This run uses the IHP SG13G2 PDK with a modified .lib file. The gates' delay, capacitance and power values were changed, so the results differ from those of the original IHP SG13G2. The other PDK files (.lef, .gds, wire RC) are unchanged.

<file path="config.mk">
export PLATFORM = ihp-sg13g2
export DESIGN_NAME = master_out_port_flat
export DESIGN_NICKNAME = d
export VERILOG_FILES = /design/src/rtl/master_out_port_if.sv /design/src/rtl/master_out_port.sv /design/src/flat_wrapper.sv
export SDC_FILE = /design/constraint.sdc
export NUM_CORES = 1
export LEC_CHECK = 0
export BUFFER_PORTS_ARGS = -buffer_cell sg13g2_buf_4
export CORE_MARGIN = 35
export CORE_UTILIZATION = 40
export CTS_CLUSTER_SIZE = 6
export DETAILED_ROUTE_END_ITERATION = 10
export GPL_TIMING_DRIVEN = 0
export LIB_FILES = /design/modified/sg13g2_stdcell_typ_1p20V_25C.lib
export SLEW_MARGIN = 10
export SYNTH_ARGS = -nofsm -noshare
export SYNTH_HDL_FRONTEND = slang
export SYNTH_SLANG_ARGS = --single-unit
</file>
<file path="constraint.sdc">
create_clock -name clk -period 1.1 [get_ports clk]
set_clock_uncertainty 0.05 [all_clocks]
set_input_delay 0.22 -clock clk [delete_from_list [all_inputs] [get_ports clk]]
set_output_delay 0.22 -clock clk [all_outputs]
set_load 0.01 [all_outputs]
</file>
<file path="src/rtl/master_out_port_if.sv">
// Master-to-slave serial bus: request handshake, serial address/data lines and
// the latched transaction attributes the slave needs to follow a burst.
interface master_out_port_if;
  logic        master_valid;
  logic        slave_ready;
  logic        tx_addr;
  logic        tx_data;
  logic [12:0] burst;
  logic        write_en;
  logic        read_en;

  modport master (
    output master_valid, tx_addr, tx_data, burst, write_en, read_en,
    input  slave_ready
  );

  modport slave (
    input  master_valid, tx_addr, tx_data, burst, write_en, read_en,
    output slave_ready
  );
endinterface

</file>
<file path="src/rtl/master_out_port.sv">
// Serializer from the master core onto the system bus: handshake, then shift
// address/data LSB first; write bursts re-handshake and fetch one byte per beat.
module master_out_port (
  input  logic              clk,
  input  logic              reset,
  input  logic              req,
  input  logic              write,
  input  logic [11:0]       addr_in,
  input  logic [7:0]        data_in,
  input  logic [11:0]       burst_len,
  output logic              data_next,
  output logic              busy,
  output logic              done,
  master_out_port_if.master bus
);

  typedef enum logic [2:0] {
    IDLE, HS, SEND, FETCH, BHS, BSEND, FIN
  } state_t;

  state_t      state_q, state_d;
  logic [11:0] addr_q, addr_d;
  logic [7:0]  data_q, data_d;
  logic        write_q, write_d;
  logic [11:0] beats_q, beats_d;
  logic [3:0]  cnt_q, cnt_d;

  logic        valid_q, valid_d;
  logic        tx_addr_q, tx_addr_d;
  logic        tx_data_q, tx_data_d;
  logic [12:0] burst_q, burst_d;
  logic        write_en_q, write_en_d;
  logic        read_en_q, read_en_d;
  logic        data_next_q, data_next_d;
  logic        busy_q, busy_d;
  logic        done_q, done_d;

  // NOTE: every register below takes its value from the *_d network with <=,
  // so all flops update together at the edge regardless of statement order.
  always_ff @(posedge clk or negedge reset) begin
    if (!reset) begin
      state_q     <= IDLE;
      addr_q      <= '0;
      data_q      <= '0;
      write_q     <= 1'b0;
      beats_q     <= '0;
      cnt_q       <= '0;
      valid_q     <= 1'b0;
      tx_addr_q   <= 1'b0;
      tx_data_q   <= 1'b0;
      burst_q     <= '0;
      write_en_q  <= 1'b0;
      read_en_q   <= 1'b0;
      data_next_q <= 1'b0;
      busy_q      <= 1'b0;
      done_q      <= 1'b0;
    end else begin
      state_q     <= state_d;
      addr_q      <= addr_d;
      data_q      <= data_d;
      write_q     <= write_d;
      beats_q     <= beats_d;
      cnt_q       <= cnt_d;
      valid_q     <= valid_d;
      tx_addr_q   <= tx_addr_d;
      tx_data_q   <= tx_data_d;
      burst_q     <= burst_d;
      write_en_q  <= write_en_d;
      read_en_q   <= read_en_d;
      data_next_q <= data_next_d;
      busy_q      <= busy_d;
      done_q      <= done_d;
    end
  end

  always_comb begin
    // NOTE: hold-by-default for state, zero-by-default for pulses; every
    // variable is assigned before the case so no path can infer a latch.
    state_d     = state_q;
    addr_d      = addr_q;
    data_d      = data_q;
    write_d     = write_q;
    beats_d     = beats_q;
    cnt_d       = cnt_q;
    valid_d     = valid_q;
    tx_addr_d   = tx_addr_q;
    tx_data_d   = tx_data_q;
    burst_d     = burst_q;
    write_en_d  = write_en_q;
    read_en_d   = read_en_q;
    busy_d      = busy_q;
    data_next_d = 1'b0;
    done_d      = 1'b0;

    case (state_q)
      IDLE: begin
        if (req) begin
          addr_d     = addr_in;
          data_d     = data_in;
          write_d    = write;
          beats_d    = burst_len;
          burst_d    = {burst_len, (burst_len != 12'd0)};
          busy_d     = 1'b1;
          write_en_d = write;
          read_en_d  = !write;
          valid_d    = 1'b1;
          state_d    = HS;
        end
      end

      HS: begin
        if (bus.slave_ready) begin
          valid_d   = 1'b0;
          tx_addr_d = addr_q[0];
          tx_data_d = write_q & data_q[0];
          cnt_d     = 4'd1;
          state_d   = SEND;
        end
      end

      SEND: begin
        if (cnt_q == 4'd12) begin
          tx_addr_d = 1'b0;
          tx_data_d = 1'b0;
          if (write_q && (beats_q != 12'd0)) begin
            data_next_d = 1'b1;
            state_d     = FETCH;
          end else begin
            done_d     = 1'b1;
            busy_d     = 1'b0;
            write_en_d = 1'b0;
            read_en_d  = 1'b0;
            state_d    = FIN;
          end
        end else begin
          tx_addr_d = addr_q[cnt_q];
          tx_data_d = (write_q && (cnt_q < 4'd8)) ? data_q[cnt_q[2:0]] : 1'b0;
          cnt_d     = cnt_q + 4'd1;
        end
      end

      FETCH: begin
        data_d  = data_in;
        valid_d = 1'b1;
        state_d = BHS;
      end

      BHS: begin
        if (bus.slave_ready) begin
          valid_d   = 1'b0;
          tx_data_d = data_q[0];
          cnt_d     = 4'd1;
          state_d   = BSEND;
        end
      end

      BSEND: begin
        if (cnt_q == 4'd8) begin
          // The slave advances the address itself, so only data moves per beat.
          tx_data_d = 1'b0;
          beats_d   = beats_q - 12'd1;
          if (beats_q != 12'd1) begin
            data_next_d = 1'b1;
            state_d     = FETCH;
          end else begin
            done_d     = 1'b1;
            busy_d     = 1'b0;
            write_en_d = 1'b0;
            read_en_d  = 1'b0;
            state_d    = FIN;
          end
        end else begin
          tx_data_d = data_q[cnt_q[2:0]];
          cnt_d     = cnt_q + 4'd1;
        end
      end

      FIN: begin
        state_d = IDLE;
      end

      default: begin
        state_d = IDLE;
      end
    endcase
  end

  assign bus.master_valid = valid_q;
  assign bus.tx_addr      = tx_addr_q;
  assign bus.tx_data      = tx_data_q;
  assign bus.burst        = burst_q;
  assign bus.write_en     = write_en_q;
  assign bus.read_en      = read_en_q;
  assign data_next        = data_next_q;
  assign busy             = busy_q;
  assign done             = done_q;

endmodule

</file>
<file path="src/flat_wrapper.sv">
// flat-port wrapper written by rule: the top's interface ports become plain ports
module master_out_port_flat 
  (clk, reset, req, write, addr_in, data_in, burst_len, data_next, busy, done, bus_master_valid, bus_tx_addr, bus_tx_data, bus_burst, bus_write_en, bus_read_en, bus_slave_ready);
  master_out_port_if bus_i ();
  input  logic clk;
  input  logic reset;
  input  logic req;
  input  logic write;
  input  logic [11:0] addr_in;
  input  logic [7:0] data_in;
  input  logic [11:0] burst_len;
  output logic data_next;
  output logic busy;
  output logic done;
  output wire logic [$bits(bus_i.master_valid)-1:0] bus_master_valid;
  output wire logic [$bits(bus_i.tx_addr)-1:0] bus_tx_addr;
  output wire logic [$bits(bus_i.tx_data)-1:0] bus_tx_data;
  output wire logic [$bits(bus_i.burst)-1:0] bus_burst;
  output wire logic [$bits(bus_i.write_en)-1:0] bus_write_en;
  output wire logic [$bits(bus_i.read_en)-1:0] bus_read_en;
  input wire logic [$bits(bus_i.slave_ready)-1:0] bus_slave_ready;
  assign bus_master_valid = bus_i.master_valid;
  assign bus_tx_addr = bus_i.tx_addr;
  assign bus_tx_data = bus_i.tx_data;
  assign bus_burst = bus_i.burst;
  assign bus_write_en = bus_i.write_en;
  assign bus_read_en = bus_i.read_en;
  assign bus_i.slave_ready = bus_slave_ready;
  master_out_port u_core (.clk(clk), .reset(reset), .req(req), .write(write), .addr_in(addr_in), .data_in(data_in), .burst_len(burst_len), .data_next(data_next), .busy(busy), .done(done), .bus(bus_i));
endmodule
</file>
<file path="ihp-sg13g2_excerpts/config.mk">
# From ihp-sg13g2/config.mk (excerpt)
# A value set with ?= is a default, which the design's own settings replace.
export DONT_USE_CELLS += \
sg13g2_lgcp_1 \
sg13g2_sighold \
sg13g2_slgcp_1 \
sg13g2_dfrbp_2
export IO_PLACER_V ?= Metal2
export IO_PLACER_H ?= Metal3
export CORE_MARGIN ?= 17.5
export PLACE_DENSITY ?= 0.65
export MIN_ROUTING_LAYER    ?= Metal2
export MAX_ROUTING_LAYER    ?= Metal5
</file>
<file path="ihp-sg13g2_excerpts/tech.lef">
# From ihp-sg13g2/lef/sg13g2_tech.lef (excerpt)
LAYER Metal1
  TYPE ROUTING ;
  DIRECTION HORIZONTAL ;
  PITCH 0.42 ;
  WIDTH 0.16 ;
END Metal1
LAYER Metal2
  TYPE ROUTING ;
  DIRECTION VERTICAL ;
  PITCH 0.48 ;
  WIDTH 0.20 ;
END Metal2
LAYER Metal3
  TYPE ROUTING ;
  DIRECTION HORIZONTAL ;
  PITCH 0.42 ;
  WIDTH 0.20 ;
END Metal3
LAYER Metal4
  TYPE ROUTING ;
  DIRECTION VERTICAL ;
  PITCH 0.48 ;
  WIDTH 0.20 ;
END Metal4
LAYER Metal5
  TYPE ROUTING ;
  DIRECTION HORIZONTAL ;
  PITCH 0.42 ;
  WIDTH 0.20 ;
END Metal5
# From ihp-sg13g2/lef/sg13g2_stdcell.lef (excerpt)
SITE CoreSite
  CLASS CORE ;
  SIZE 0.48 BY 3.78 ;
END CoreSite
</file>
<file path="ihp-sg13g2_excerpts/setRC.tcl">
# From ihp-sg13g2/setRC.tcl (excerpt)
# Resistance in kohm and capacitance in pF, per um of wire. Final timing uses extracted values instead.
set_layer_rc -layer Metal2 -resistance 2.53519E-03 -capacitance 1.69121E-04
set_layer_rc -layer Metal3 -resistance 1.54329E-03 -capacitance 1.82832E-04
set_layer_rc -layer Metal4 -resistance 6.31424E-04 -capacitance 1.66454E-04
set_layer_rc -layer Metal5 -resistance 6.84051E-04 -capacitance 8.57431E-05
set_wire_rc -signal -resistance 2.07259E-03 -capacitance 1.73072E-04
set_wire_rc -clock -resistance 2.48603E-03 -capacitance 1.44812E-04
</file>
<file path="ihp-sg13g2_excerpts/modified/cells.lib">
/* Modified .lib (not the original IHP SG13G2 values) */
/* Excerpt of the modified library that the flow read. Cells: for some kinds of gate, the type with
   the most total area after synthesis of run 1. Some cells of the worst setup path after layout of
   run 1 are included. Delay tables are given for some arcs of that path, cut to the rows and
   columns near its slews and loads. The other tables are samples, cut to their first index points.
   Other cells, attributes and tables are omitted. */
/* /design/modified/sg13g2_stdcell_typ_1p20V_25C.lib (modified) */
library (sg13g2_stdcell_typ_1p20V_25C) {
  delay_model : table_lookup;
  capacitive_load_unit (1,pf);
  leakage_power_unit : "1pW";
  time_unit : "1ns";
  voltage_unit : "1V";
  nom_voltage : 1.2;
  power_lut_template (POWER_7x7ds1) {
    variable_1 : input_transition_time;
    variable_2 : total_output_net_capacitance;
  }
  lu_table_template (TIMING_DELAY_7x7ds1) {
    variable_1 : input_net_transition;
    variable_2 : total_output_net_capacitance;
  }
  power_lut_template (passive_POWER_7x1ds1) {
    variable_1 : input_transition_time;
  }
  cell (sg13g2_a21oi_1) {
    area : 9.072;
    cell_leakage_power : 57.2385;
    pin (Y) {
      direction : "output";
      function : "!((A1*A2)+B1)";
      max_capacitance : 0.3;
      timing () {
        related_pin : "A2";
        timing_sense : negative_unate;
        timing_type : combinational;
        cell_rise (TIMING_DELAY_7x7ds1) {
          index_1 ("0.0186, 0.0966, 0.174");
          index_2 ("0.001, 0.0234, 0.039");
          values ( \
            "0.0406597, 0.137974, 0.204831", \
            "0.0615121, 0.162531, 0.229492", \
            "0.0741006, 0.183132, 0.250738" \
          );
        }
      }
    }
    pin (A1) {
      direction : "input";
      capacitance : 0.00418935;
    }
    pin (A2) {
      direction : "input";
      capacitance : 0.00423879;
    }
    pin (B1) {
      direction : "input";
      capacitance : 0.00400082;
    }
  }
  cell (sg13g2_and2_1) {
    area : 9.072;
    cell_leakage_power : 72.9333;
    pin (X) {
      direction : "output";
      function : "(A*B)";
      max_capacitance : 0.3;
      timing () {
        related_pin : "A";
        timing_sense : positive_unate;
        timing_type : combinational;
        cell_rise (TIMING_DELAY_7x7ds1) {
          index_1 ("0.0186, 0.0966");
          index_2 ("0.001, 0.0234");
          values ( \
            "0.051712, 0.105364", \
            "0.07682, 0.131231" \
          );
        }
      }
    }
    pin (A) {
      direction : "input";
      capacitance : 0.00249171;
    }
    pin (B) {
      direction : "input";
      capacitance : 0.0024854;
    }
  }
  cell (sg13g2_buf_1) {
    area : 7.2576;
    cell_leakage_power : 79.4282;
    pin (X) {
      direction : "output";
      function : "A";
      max_capacitance : 0.3;
    }
    pin (A) {
      direction : "input";
      capacitance : 0.00296504;
    }
  }
  cell (sg13g2_buf_2) {
    area : 9.072;
    pin (X) {
      direction : "output";
      function : "A";
      max_capacitance : 0.6;
      timing () {
        related_pin : "A";
        timing_sense : positive_unate;
        timing_type : combinational;
        cell_fall (TIMING_DELAY_7x7ds1) {
          index_1 ("0.0186, 0.0966");
          index_2 ("0.001, 0.0468, 0.078");
          values ( \
            "0.0421229, 0.0845719, 0.108817", \
            "0.0671568, 0.110503, 0.134807" \
          );
        }
      }
    }
    pin (A) {
      direction : "input";
      capacitance : 0.00343123;
    }
  }
  cell (sg13g2_dfrbpq_1) {
    area : 48.9888;
    cell_leakage_power : 413.518;
    pin (Q) {
      direction : "output";
      function : "IQ";
      max_capacitance : 0.3;
      timing () {
        related_pin : "CLK";
        timing_sense : non_unate;
        timing_type : rising_edge;
        cell_fall (TIMING_DELAY_7x7ds1) {
          index_1 ("0.0186, 0.0966");
          index_2 ("0.001, 0.0234");
          values ( \
            "0.0817711, 0.110833", \
            "0.101704, 0.130832" \
          );
        }
      }
    }
    pin (CLK) {
      direction : "input";
      capacitance : 0.00329592;
      internal_power () {
        rise_power (passive_POWER_7x1ds1) {
          index_1 ("0.0186, 0.0966, 0.174");
          values ( \
            "0.0144713, 0.0139653, 0.0139998" \
          );
        }
      }
    }
    pin (D) {
      direction : "input";
      capacitance : 0.00168935;
    }
    pin (RESET_B) {
      direction : "input";
      capacitance : 0.00605313;
    }
    ff (IQ,IQN) {
      clear : "RESET_B'";
      clocked_on : "CLK";
      next_state : "D";
    }
  }
  cell (sg13g2_inv_1) {
    area : 5.4432;
    cell_leakage_power : 52.9227;
    pin (Y) {
      direction : "output";
      function : "!(A)";
      max_capacitance : 0.3;
      timing () {
        related_pin : "A";
        timing_sense : negative_unate;
        timing_type : combinational;
        cell_rise (TIMING_DELAY_7x7ds1) {
          index_1 ("0.0186, 0.0966");
          index_2 ("0.001, 0.0234, 0.039");
          values ( \
            "0.0199478, 0.08235, 0.124293", \
            "0.0386384, 0.123558, 0.167172" \
          );
        }
      }
    }
    pin (A) {
      direction : "input";
      capacitance : 0.00312552;
    }
  }
  cell (sg13g2_mux2_1) {
    area : 18.144;
    cell_leakage_power : 174.901;
    pin (X) {
      direction : "output";
      function : "(!S*A0)+(S*A1)";
      max_capacitance : 0.3;
      timing () {
        related_pin : "A0";
        timing_sense : positive_unate;
        timing_type : combinational;
        cell_rise (TIMING_DELAY_7x7ds1) {
          index_1 ("0.0186, 0.0966");
          index_2 ("0.001, 0.0234");
          values ( \
            "0.0404365, 0.076582", \
            "0.0586134, 0.0949291" \
          );
        }
      }
      internal_power () {
        related_pin : "S";
        rise_power (POWER_7x7ds1) {
          index_1 ("0.0186, 0.0966");
          index_2 ("0.001, 0.0234");
          values ( \
            "0.008986, 0.0093628", \
            "0.00889558, 0.00925326" \
          );
        }
      }
    }
    pin (A0) {
      direction : "input";
      capacitance : 0.00275274;
    }
    pin (A1) {
      direction : "input";
      capacitance : 0.00285576;
    }
    pin (S) {
      direction : "input";
      capacitance : 0.00499981;
    }
  }
  cell (sg13g2_nand2_1) {
    area : 7.2576;
    cell_leakage_power : 37.373;
    pin (Y) {
      direction : "output";
      function : "!(A*B)";
      max_capacitance : 0.3;
      timing () {
        related_pin : "B";
        timing_sense : negative_unate;
        timing_type : combinational;
        cell_fall (TIMING_DELAY_7x7ds1) {
          index_1 ("0.0966, 0.174");
          index_2 ("0.001, 0.0234, 0.039");
          values ( \
            "0.0483525, 0.133699, 0.185918", \
            "0.0599167, 0.159051, 0.213842" \
          );
        }
      }
    }
    pin (A) {
      direction : "input";
      capacitance : 0.00392486;
    }
    pin (B) {
      direction : "input";
      capacitance : 0.00405024;
    }
  }
  cell (sg13g2_nand3b_1) {
    area : 12.7008;
    pin (Y) {
      direction : "output";
      function : "!(!A_N*B*C)";
      max_capacitance : 0.3;
      timing () {
        related_pin : "B";
        timing_sense : negative_unate;
        timing_type : combinational;
        cell_rise (TIMING_DELAY_7x7ds1) {
          index_1 ("0.0186, 0.0966");
          index_2 ("0.001, 0.0234");
          values ( \
            "0.0236329, 0.0755286", \
            "0.0462001, 0.110655" \
          );
        }
      }
    }
    pin (A_N) {
      direction : "input";
      capacitance : 0.00302268;
    }
    pin (B) {
      direction : "input";
      capacitance : 0.0040434;
    }
    pin (C) {
      direction : "input";
      capacitance : 0.00406618;
    }
  }
  cell (sg13g2_nor2_1) {
    area : 7.2576;
    cell_leakage_power : 61.3634;
    pin (Y) {
      direction : "output";
      function : "!(A+B)";
      max_capacitance : 0.3;
      timing () {
        related_pin : "A";
        timing_sense : negative_unate;
        timing_type : combinational;
        cell_rise (TIMING_DELAY_7x7ds1) {
          index_1 ("0.0186, 0.0966");
          index_2 ("0.001, 0.0234, 0.039");
          values ( \
            "0.0356557, 0.146979, 0.223292", \
            "0.055769, 0.173434, 0.250003" \
          );
        }
      }
    }
    pin (A) {
      direction : "input";
      capacitance : 0.00310149;
    }
    pin (B) {
      direction : "input";
      capacitance : 0.00297744;
    }
  }
  cell (sg13g2_o21ai_1) {
    area : 9.072;
    cell_leakage_power : 78.5168;
    pin (Y) {
      direction : "output";
      function : "!((A1+A2)*B1)";
      max_capacitance : 0.3;
      timing () {
        related_pin : "A1";
        timing_sense : negative_unate;
        timing_type : combinational;
        cell_rise (TIMING_DELAY_7x7ds1) {
          index_1 ("0.0186, 0.0966");
          index_2 ("0.001, 0.0234");
          values ( \
            "0.0521364, 0.174429", \
            "0.0743717, 0.199705" \
          );
        }
      }
      internal_power () {
        related_pin : "B1";
        rise_power (POWER_7x7ds1) {
          index_1 ("0.0186, 0.0966");
          index_2 ("0.001, 0.0234");
          values ( \
            "0.00170888, 0.00222709", \
            "0.00155412, 0.00198893" \
          );
        }
      }
    }
    pin (A1) {
      direction : "input";
      capacitance : 0.003911;
    }
    pin (A2) {
      direction : "input";
      capacitance : 0.0038751;
    }
    pin (B1) {
      direction : "input";
      capacitance : 0.00372317;
    }
  }
  cell (sg13g2_or3_1) {
    area : 12.7008;
    cell_leakage_power : 103.635;
    pin (X) {
      direction : "output";
      function : "(A+B+C)";
      max_capacitance : 0.3;
      timing () {
        related_pin : "A";
        timing_sense : positive_unate;
        timing_type : combinational;
        cell_rise (TIMING_DELAY_7x7ds1) {
          index_1 ("0.0186, 0.0966");
          index_2 ("0.001, 0.0234");
          values ( \
            "0.0419617, 0.0859281", \
            "0.0685373, 0.11276" \
          );
        }
      }
    }
    pin (A) {
      direction : "input";
      capacitance : 0.0031909;
    }
    pin (B) {
      direction : "input";
      capacitance : 0.00310898;
    }
    pin (C) {
      direction : "input";
      capacitance : 0.00295579;
    }
  }
  cell (sg13g2_xnor2_1) {
    area : 14.5152;
    cell_leakage_power : 97.3835;
    pin (Y) {
      direction : "output";
      function : "!(A^B)";
      max_capacitance : 0.3;
      timing () {
        related_pin : "A";
        timing_sense : non_unate;
        timing_type : combinational;
        cell_rise (TIMING_DELAY_7x7ds1) {
          index_1 ("0.0186, 0.0966");
          index_2 ("0.001, 0.0234, 0.039");
          values ( \
            "0.0402531, 0.137947, 0.204497", \
            "0.060634, 0.161751, 0.22857" \
          );
        }
      }
    }
    pin (A) {
      direction : "input";
      capacitance : 0.00584666;
    }
    pin (B) {
      direction : "input";
      capacitance : 0.00529184;
    }
  }
}
</file>
The following results are with the modified .lib, not the original.
Cells and area after synthesis of run 1, for the excerpt's cell types
- cells by type (cell type ; count ; area of all instances (um^2)):
    dfrbpq_1 ; 61 ; 2988.3
    mux2_1 ; 33 ; 598.8
    o21ai_1 ; 37 ; 335.7
    a21oi_1 ; 23 ; 208.7
    nand2_1 ; 24 ; 174.2
    nor2_1 ; 22 ; 159.7
    and2_1 ; 10 ; 90.7
    buf_1 ; 12 ; 87.1
    inv_1 ; 10 ; 54.4
    nand3b_1 ; 3 ; 38.1
    or3_1 ; 3 ; 38.1
    buf_2 ; 4 ; 36.3
    xnor2_1 ; 1 ; 14.5
    other types (17) ; 72 ; 915.9
    all cells ; 315 ; 5740.4

Worst setup path after layout of run 1, arc by arc
With extracted wires. A load is pins plus wire; the timer also models wire resistance, so a delay can differ from the table's value at that load.
- kind: register -> register
- clock arrival at the launching flip-flop: 0.2432 ns
- arc by arc (cell type ; timing arc ; edge in and out ; input wire delay (ns) ; input transition (ns) ; fanout ; load (pF) ; arc delay (ns)):
    dfrbpq_1 ; CLK->Q ; rise->fall ; 0.0000 ; 0.0202 ; 1 ; 0.0044 ; 0.0866
    buf_2 ; A->X ; fall->fall ; 0.0000 ; 0.0124 ; 2 ; 0.0088 ; 0.0473
    buf_2 ; A->X ; fall->fall ; 0.0000 ; 0.0179 ; 8 ; 0.0411 ; 0.0786
    nand3b_1 ; B->Y ; fall->rise ; 0.0001 ; 0.0518 ; 1 ; 0.0048 ; 0.0428
    buf_1 ; A->X ; rise->rise ; 0.0000 ; 0.0403 ; 2 ; 0.0180 ; 0.0750
    buf_1 ; A->X ; rise->rise ; 0.0003 ; 0.0560 ; 8 ; 0.0436 ; 0.1290
    buf_1 ; A->X ; rise->rise ; 0.0012 ; 0.1260 ; 3 ; 0.0169 ; 0.0952
    buf_1 ; A->X ; rise->rise ; 0.0001 ; 0.0539 ; 8 ; 0.0414 ; 0.1248
    nand2_1 ; B->Y ; rise->fall ; 0.0002 ; 0.1199 ; 1 ; 0.0055 ; 0.0698
    a21oi_1 ; A2->Y ; fall->rise ; 0.0000 ; 0.0425 ; 1 ; 0.0115 ; 0.0929
    a21o_1 ; B1->X ; rise->rise ; 0.0002 ; 0.0890 ; 1 ; 0.0030 ; 0.0663
- arrival: 1.1539 ns
- required time: 1.2347 ns
- setup slack: 0.0808 ns

The following results are with the modified .lib, not the original.
==> impl_metrics.json, run 1 <==
{
  "outcome": "finished with violations",
  "violations": "fanout limit",
  "post-dp-hpwl_mm": 10.3,
  "yosysUniqueCellTypes": 30,
  "cp_cell_sequence": "buf_2 -> buf_2 -> nand3b_1 -> buf_1 -> buf_1 -> buf_1 -> buf_1 -> nand2_1 -> a21oi_1 -> a21o_1",
  "fp.coreArea_sq_um": 13600,
  "drv_fanout": 1,
  "clkLatencyLatePin_ns": 0.25,
  "crit_type": "flop to flop",
  "track_usage_pct": 4.86,
  "critPathMaxStageDelay_ns": 0.13,
  "p_leak_nw": 217,
  "port_buffers": 57,
  "dpl_cell_area_sq_um": 6770,
  "die_x_um": 190,
  "path_delay_family": "buffers and inverters",
  "stdcell_count": 425,
  "grt_pass1_vias": 2894,
  "metal2_usage_pct": 12.0,
  "critPathSlowestCell": "buf_1",
  "setup_viol": 0,
  "tightest_slew_ns": 0.303,
  "drv_slew": 0,
  "place.gp.congestion": 0.488,
  "rsz0062_at_grt": "false",
  "wirelength_mm": 12.8,
  "root_buffer": "buf_4",
  "hold_class": "primary input to flop",
  "ys.flop_type": "dfrbpq_1",
  "via_per_inst": 6.29,
  "p_per_area_nw_per_um2": 1640,
  "cp_data_required_time_ns": 1.23,
  "antennaDiodeCount": 0,
  "ant_nets": 0,
  "route.detailed.drc": 0,
  "worstSetupEndpointType": "flop",
  "syn_nets": 352,
  "pre_cts_slack_ns": -0.156,
  "synth_cells": 315,
  "grt_pass1_wl_mm": 19.7,
  "grt_util_metal3_pct": 7.83,
  "drv_cap": 0,
  "layout_worst_path_cycle_share_pct": 92.7,
  "clockBufferDepth": 2,
  "final_cell_mix": "61 x dfrbpq_1, 59 x buf_4, 37 x buf_1, 37 x o21ai_1, 33 x mux2_1",
  "ys_ff_latch": 61,
  "drt-wirelength-per-cell_um": 30.1,
  "cts_tree": "done",
  "cts_made_buffers": 17,
  "start_kind": "flop",
  "grt_max_degree": 17,
  "final_common_cell": "dfrbpq_1",
  "cp_data_arrival_time_ns": 1.15,
  "syn_to_final_growth_pct": 26.3,
  "fin_tns_setup_ns": 0,
  "ys_seq_area_share_pct": 52.1,
  "cts.htree.levels": 4,
  "fp.dieH_um": 190,
  "die-area_sq_um": 36000,
  "vdd_drop_max_mv": 14.7,
  "finalCriticalPeriod_ns": 1.02,
  "drt_first_pass_iters": 4,
  "initial_core_util_pct": 42.4,
  "placed_cells": 400,
  "synth.avg_cell_area_sq_um": 18.2,
  "rows": 30,
  "fmax_ghz": 0.981,
  "slew_headroom_pct": 87.9,
  "overflow": 0,
  "final_nets": 461,
  "cts_hold_buf": 0,
  "design_area_sq_um": 7250,
  "critPathMostFrequentCell": "buf_1",
  "gr-max-usage-layer": "Metal2",
  "finalHoldViolations": 0,
  "drive_gt1_share_pct": 23.1,
  "critPathMaxFanout": 8,
  "path_buf_inv": 6,
  "drt_first_iter_violations": 124,
  "synth_warnings": 1,
  "setup_slack_ns": 0.0808,
  "clk_pin_slew_worst_paths_ns": 0.02,
  "synth_area_sq_um": 5740,
  "well_tap_count": 0,
  "pin_count": 58,
  "fin_util_pct": 53.5,
  "antenna_found_initial": 0,
  "fillCellCount": 780,
  "grt_use_metal4_pct": 0,
  "cts_sinks": 61,
  "vias": 2675
}
## repair_timing
action / CTS / global route
resized for setup: 4 / 5
pin swaps: 2 / 3
setup buffers: 2 / 3
endpoints found under the setup margin: 14 / 22
## power breakdown
part	switching, mW	internal (mW)	total [mW]
Clock	0.723	1.32	2.05
Combinational	1.67	1.86	3.53
Sequential	0.484	5.81	6.29
## final cells by class
cell class | count | area (sq um) | area share [%]
buffer | 17 | 138 | 1.90
clock buffer | 20 | 419 | 5.78
inverter | 10 | 54.4 | 0.751
multi-input combinational | 227 | 2570 | 35.5
sequential | 61 | 2990 | 41.2
timing repair buffer | 90 | 1080 | 14.9
## worst paths after layout
kind,from,to,slack [ns],cells past startpoint
worst max-delay path,u_core.state_q[2],u_core.beats_q[7],0.08,10
worst min register to register,u_core.addr_q[5],u_core.addr_q[5],0.11,1
worst max register to register,u_core.state_q[2],u_core.beats_q[7],0.08,10
min in group asynchronous,reset,u_core.beats_q[11],0.14,2
max in group asynchronous,reset,u_core.beats_q[3],0.48,4
worst min-delay path,addr_in[2],u_core.addr_q[2],0.03,2
## registers in the layout, summed over array words and instances, names as in the netlist, 3 cells and up
name              count
u_core.state_q        3
u_core.bus.burst     13
u_core.addr_q        12
u_core.data_q         8
u_core.beats_q       12
u_core.cnt_q          4
## synthesized netlist by cell type (2+ instances only)
| cell type | instances | share of area (%) |
|---|---|---|
| buf_2 | 4 | 0.63 |
| nor3_1 | 6 | 0.95 |
| a221oi_1 | 4 | 1.0 |
| nand3_1 | 9 | 1.4 |
| mux2_1 | 33 | 10 |
| and3_1 | 2 | 0.44 |
| mux4_1 | 5 | 3.3 |
| a22oi_1 | 9 | 1.7 |
| and2_1 | 10 | 1.6 |
| a21oi_1 | 23 | 3.6 |
| o21ai_1 | 37 | 5.8 |
| nor2b_1 | 10 | 1.6 |
| or3_1 | 3 | 0.66 |
| buf_1 | 12 | 1.5 |
| nand4_1 | 3 | 0.57 |
| inv_1 | 10 | 0.95 |
| nor2_1 | 22 | 2.8 |
| a21o_1 | 5 | 1.1 |
| nand3b_1 | 3 | 0.66 |
| nor4_2 | 2 | 0.76 |
| dfrbpq_1 | 61 | 52 |
| nand2_1 | 24 | 3.0 |
| nor4_1 | 6 | 1.1 |
| nand2b_1 | 6 | 0.95 |
## cells by family (layout without fill, tap and decap cells)
kind of cell              after synthesis  in the layout  synth area share [%]
and+or+nand+nor                       110            110                  17.3
muxes                                  38             38                  13.7
buffers and inverters                  27            137                  3.35
DFF                                    61             61                  52.1
AOI/OAI and AO/OA                      78             78                  13.3
xor gates and xnor gates                1              1                 0.253
## per-layer routing
metal / vias up / wire [um]
Metal5: - / 0
Metal4: 0 / 167
Metal3: 52 / 5640
Metal2: 1210 / 6990
Metal1: 1413 / -
## metrics by stage
step / total power, mW / hold WS [ns]
2_1_floorplan: 8.47 / 0.103
5_1_grt: 12.4 / 0.00710
4_1_cts: 11.9 / 0.0165
3_5_place_dp: 9.76 / 0.109
3_3_place_gp: 9.56 / 0.108
6_report: 11.9 / 0.0316
(Power assumes the default switching activity.)
==> inputs of run 2 (changes only) <==
==> constraint.sdc (replaced) <==
create_clock -name clk -period 1.3 [get_ports clk]
set_clock_uncertainty 0.05 [all_clocks]
set_input_delay 0.26 -clock clk [delete_from_list [all_inputs] [get_ports clk]]
set_output_delay 0.26 -clock clk [all_outputs]
set_load 0.01 [all_outputs]
The following results are with the modified .lib, not the original.
==> run 2 against run 1 <==
Compared with the run above: the flow still finishes with violations (fanout limit); non-clock buffer count fell by 5; power fell by 16%; hold slack improved by 0.039 ns; largest power group unchanged; die area did not move.
==> impl_metrics.json, run 2 (synthesis gave the netlist of run 1 again) <==
{
  "fin_tns_setup_ns": 0,
  "largest_register_ffs": 13,
  "drv_cap": 0,
  "setup_slack_ns": 0.0853,
  "cp_cell_sequence": "buf_1 -> nor2b_2 -> nand4_1 -> and2_1 -> buf_2 -> buf_4 -> buf_1 -> o21ai_1 -> o21ai_1",
  "grt_pass1_wl_mm": 19.6,
  "whs_ns": 0.0708,
  "critPathSlowestCell": "nand4_1",
  "drv_slew": 0,
  "critPathMaxStageDelay_ns": 0.21,
  "finalHoldViolations": 0,
  "setup_viol": 0,
  "cts_sinks": 61,
  "drv_fanout": 1,
  "antenna_found_initial": 0,
  "clockBufferDepth": 2,
  "fp.dieH_um": 190,
  "start_kind": "flop",
  "die_x_um": 190,
  "syn_to_final_growth_pct": 25.3,
  "wl_metal2_mm": 6.94,
  "pin_count": 58,
  "ant_nets": 0,
  "vdd_drop_max_mv": 9.66,
  "tightest_slew_ns": 0.306,
  "initial_core_util_pct": 42.4,
  "grt_pass1_vias": 2884,
  "layout_worst_path_cycle_share_pct": 93.4,
  "track_usage_pct": 4.82,
  "drt_first_iter_violations": 106,
  "clkLatencyLatePin_ns": 0.25,
  "p_leak_nw": 218,
  "final_common_cell": "dfrbpq_1",
  "port_buffers": 57,
  "vias": 2632,
  "cts_tree": "done",
  "via_per_inst": 6.27,
  "outcome": "finished with violations",
  "place.gp.congestion": 0.488,
  "final_cell_mix": "61 x dfrbpq_1, 59 x buf_4, 40 x buf_1",
  "pre_cts_slack_ns": 0.00430,
  "wl_metal4_um": 155,
  "drive_gt1_share_pct": 20.7,
  "die-area_sq_um": 36000,
  "wl_metal3_mm": 5.61,
  "p_per_area_nw_per_um2": 1390,
  "drt-wirelength-per-cell_um": 30.3,
  "final_nets": 456,
  "root_buffer": "buf_4",
  "cts_hold_buf": 0,
  "critPathMaxFanout": 8,
  "cts_setup_buffers": 0,
  "hold_class": "primary input to flop",
  "finalCriticalPeriod_ns": 1.21,
  "fp.coreArea_sq_um": 13600,
  "slew_headroom_pct": 87.8,
  "cp_data_arrival_time_ns": 1.35,
  "cp_data_required_time_ns": 1.43,
  "violations": "fanout limit",
  "antennaDiodeCount": 0,
  "drt_first_pass_iters": 4,
  "post-dp-hpwl_mm": 10.3,
  "overflow": 0,
  "clk_pin_slew_worst_paths_ns": 0.02,
  "grt_max_degree": 17,
  "cts_made_buffers": 17,
  "fin_util_pct": 53.1,
  "rsz0062_at_grt": "false",
  "ctsResizeCount": 0,
  "fmax_ghz": 0.823,
  "route.detailed.drc": 0,
  "crit_type": "flop to flop",
  "rows": 30,
  "well_tap_count": 0,
  "cts.htree.levels": 4,
  "worstSetupEndpointType": "flop",
  "wirelength_mm": 12.7
}
==> run 2: cell count changes in the layout (fill, tap and decap cells not counted) <==
cell     delta
nor2b_1     +1
nor2_1      +1
nor2_2      -1
buf_2       -8
nor2b_2     -1
buf_1       +3
nand2_2     -1
nand2_1     +1
==> run 2: worst max-delay path, delay by kind of cell, from the launching register on <==
| kind | cells | cell delay, ns |
|---|---|---|
| compound gates | 2 | 0.15 |
| buf+inv | 4 | 0.36 |
| flops | 1 | 0.10 |
| simple gates | 3 | 0.49 |
==> run 2: path summary, 6_finish.rpt <==
path / from / endpoint / slack [ns] / cells after the start
max: u_core.cnt_q[3] / u_core.beats_q[4] / 0.09 / 9
min: addr_in[2] / u_core.addr_q[2] / 0.07 / 2
max reg2reg: u_core.cnt_q[3] / u_core.beats_q[4] / 0.09 / 9
min reg2reg: u_core.addr_q[5] / u_core.addr_q[5] / 0.11 / 1
max in group asynchronous: reset / u_core.beats_q[3] / 0.63 / 4
min in group asynchronous: reset / u_core.beats_q[11] / 0.18 / 2
==> run 2: power by group <==
part | internal, mW | total (mW) | switching, mW
Combinational | 1.52 | 2.92 | 1.40
Clock | 1.12 | 1.73 | 0.615
Sequential | 4.91 | 5.32 | 0.405
Total | 7.56 | 9.97 | 2.41
==> run 2: per-stage QoR <==
| step | power (mW) | cells | cell area, sq um |
|---|---|---|---|
| global route | 10.4 | 420 | 7190 |
| floorplan | 7.16 | 315 | 5740 |
| detailed placement | 8.26 | 400 | 6770 |
| CTS | 10.0 | 420 | 7190 |
| global placement | 8.09 | 372 | 6570 |
| finish | 9.97 | 420 | 7190 |
==> run 2: routing by layer <==
| layer | track usage (%) | vias to the layer above | part of all wire [%] |
|---|---|---|---|
| Metal5 | 0 | - | 0 |
| Metal4 | 0 | 0 | 1.2 |
| Metal3 | 7.80 | 42 | 44 |
| Metal2 | 11.9 | 1191 | 55 |
| Metal1 | - | 1399 | - |
==> run 2: final cells by class <==
class / instances / area, sq um
fill: 784 / 6360
inverter: 10 / 54.4
sequential: 61 / 2990
clock buffer: 20 / 419
buffer: 17 / 138
timing repair buffer: 85 / 1030
multi-input combinational: 227 / 2560
==> inputs of run 3 (changes only) <==
==> constraint.sdc (replaced) <==
create_clock -name clk -period 1.2 [get_ports clk]
set_clock_uncertainty 0.05 [all_clocks]
set_input_delay 0.24 -clock clk [delete_from_list [all_inputs] [get_ports clk]]
set_output_delay 0.24 -clock clk [all_outputs]
set_load 0.01 [all_outputs]
The following results are with the modified .lib, not the original.
==> run 3 against run 2 <==
Compared with the run above: first-iteration DRC count rose by 17%; die area unchanged; setup slack lost 0.019 ns; sequential power is 8.3% higher; wire length up 0.38%; largest cell class unchanged; the run still ends with fanout limit unresolved; final area rose by 0.48%; non-clock buffer count up 3; hold slack got worse by 0.019 ns.
==> impl_metrics.json, run 3 (synthesis gave the netlist of run 1 again) <==
{
  "antenna_found_initial": 0,
  "via_per_inst": 6.30,
  "vias": 2664,
  "critPathMaxFanout": 8,
  "stdcell_count": 423,
  "drive_gt1_share_pct": 21.7,
  "fp.dieH_um": 190,
  "fp.coreArea_sq_um": 13600,
  "violations": "fanout limit",
  "largest_register_ffs": 13,
  "p_leak_nw": 217,
  "die-area_sq_um": 36000,
  "cts_made_buffers": 17,
  "place.gp.congestion": 0.488,
  "cp_data_arrival_time_ns": 1.26,
  "ant_nets": 0,
  "grt_pass1_vias": 2885,
  "route.detailed.drc": 0,
  "drt-wirelength-per-cell_um": 30.2,
  "min_to": "u_core.addr_q[2]",
  "well_tap_count": 0,
  "cts.htree.levels": 4,
  "wirelength_mm": 12.8,
  "drv_cap": 0,
  "hold_class": "primary input to flop",
  "antennaDiodeCount": 0,
  "multiInputGateArea_sq_um": 2570,
  "grt_pass1_wl_mm": 19.6,
  "grt_max_degree": 17,
  "track_usage_pct": 4.83,
  "root_buffer": "buf_4",
  "drv_slew": 0,
  "outcome": "finished with violations",
  "cp_data_required_time_ns": 1.33,
  "worstSetupEndpointType": "flop",
  "setup_slack_ns": 0.0664,
  "clk_pin_slew_worst_paths_ns": 0.02,
  "layout_worst_path_cycle_share_pct": 94.5,
  "die_x_um": 190,
  "seqCellArea_sq_um": 2990,
  "reg2reg_depth": 11,
  "setup_viol": 0,
  "slew_headroom_pct": 87.8,
  "drt_first_iter_violations": 124,
  "holdPathStages": 2,
  "finalCriticalPeriod_ns": 1.13,
  "final_cell_mix": "61 x dfrbpq_1, 59 x buf_4, 40 x buf_1",
  "initial_core_util_pct": 42.4,
  "port_buffers": 57,
  "pre_cts_slack_ns": -0.0757,
  "final_nets": 459,
  "pin_count": 58,
  "tightest_slew_ns": 0.307,
  "rows": 30,
  "crit_type": "flop to flop",
  "final_common_cell": "dfrbpq_1",
  "fmax_ghz": 0.882,
  "ff2ff_setup_slack_ns": 0.07,
  "cts_sinks": 61,
  "vdd_drop_max_mv": 13.5,
  "post-dp-hpwl_mm": 10.3,
  "cts_tree": "done",
  "hold_start": "addr_in[2]",
  "syn_to_final_growth_pct": 25.9,
  "clkLatencyLatePin_ns": 0.25,
  "r2r_end": "u_core.beats_q[4]",
  "clockBufferDepth": 2,
  "start_kind": "flop",
  "overflow": 0,
  "fillCellCount": 781,
  "drv_fanout": 1,
  "p_per_area_nw_per_um2": 1500,
  "finalHoldViolations": 0,
  "drt_first_pass_iters": 4,
  "placed_cells": 400,
  "r2r-start": "u_core.state_q[2]"
}
run 3: cell count changes in the layout (fill, tap and decap cells not counted):
cell	delta
nand2_2	+1
nor2_1	-1
nor2_2	+1
nand2_1	-1
buf_2	+3
run 3: per-layer routing:
metal / track usage, % / part of all wire (%) / wire, um
Metal5: 0 / 0 / 0
Metal4: 0 / 1.6 / 203
Metal3: 7.81 / 44 / 5590
Metal2: 11.9 / 55 / 6960
run 3: worst max path at each step:
| stage | to | startpoint |
|---|---|---|
| after global placement | u_core.beats_q[1] | req |
| after floorplan | u_core.beats_q[4] | req |
| after detailed placement | u_core.addr_q[8] | req |
| after CTS | u_core.addr_q[7] | u_core.state_q[2] |
| final | u_core.beats_q[4] | u_core.state_q[2] |
| after global routing | u_core.beats_q[1] | u_core.state_q[2] |
run 3: what timing repair did:
item,CTS,global route
cloned,0,0
setup endpoints to repair,4,14
gates resized for setup,0,4
pin swaps,1,2
setup buffers,0,3
hold buffers,0,0
run 3: cell type report:
type                            count  share of cell area [%]
Clock buffer                       20                    5.80
Inverter                           10                   0.753
Timing Repair Buffer               88                    14.6
Sequential cell                    61                    41.4
Multi-Input combinational cell    227                    35.5
Buffer                             17                    1.91
run 3: through the flow:
step / power [mW] / cell area (sq um) / hold WS, ns / setup TNS [ns] / util (%)
6_report: 10.8 / 7220 / 0.0514 / 0 / 53.3
5_1_grt: 11.3 / 7220 / 0.0271 / -0.0113 / 53.3
4_1_cts: 10.8 / 7190 / 0.0365 / 0 / 53.1
3_5_place_dp: 8.95 / 6770 / 0.109 / -0.773 / 50.0
3_3_place_gp: 8.76 / 6570 / 0.108 / 0 / 48.5
2_1_floorplan: 7.76 / 5740 / 0.103 / 0 / -
run 3: report_power, final:
group	internal, mW	total [mW]	switching, mW
registers	5.32	5.76	0.441
clock network	1.21	1.88	0.665
logic	1.67	3.19	1.52
total	8.21	10.8	2.63
run 3: worst max-delay path: stages, from the launching register on:
cell and delay (ns):
dfrbpq_1 0.09, buf_2 0.05, buf_1 0.11, nor2b_1 0.12, nand4_1 0.10, buf_2 0.08, and2_1 0.06, buf_2 0.08
buf_4 0.06, buf_1 0.11, o21ai_1 0.11, o21ai_1 0.05
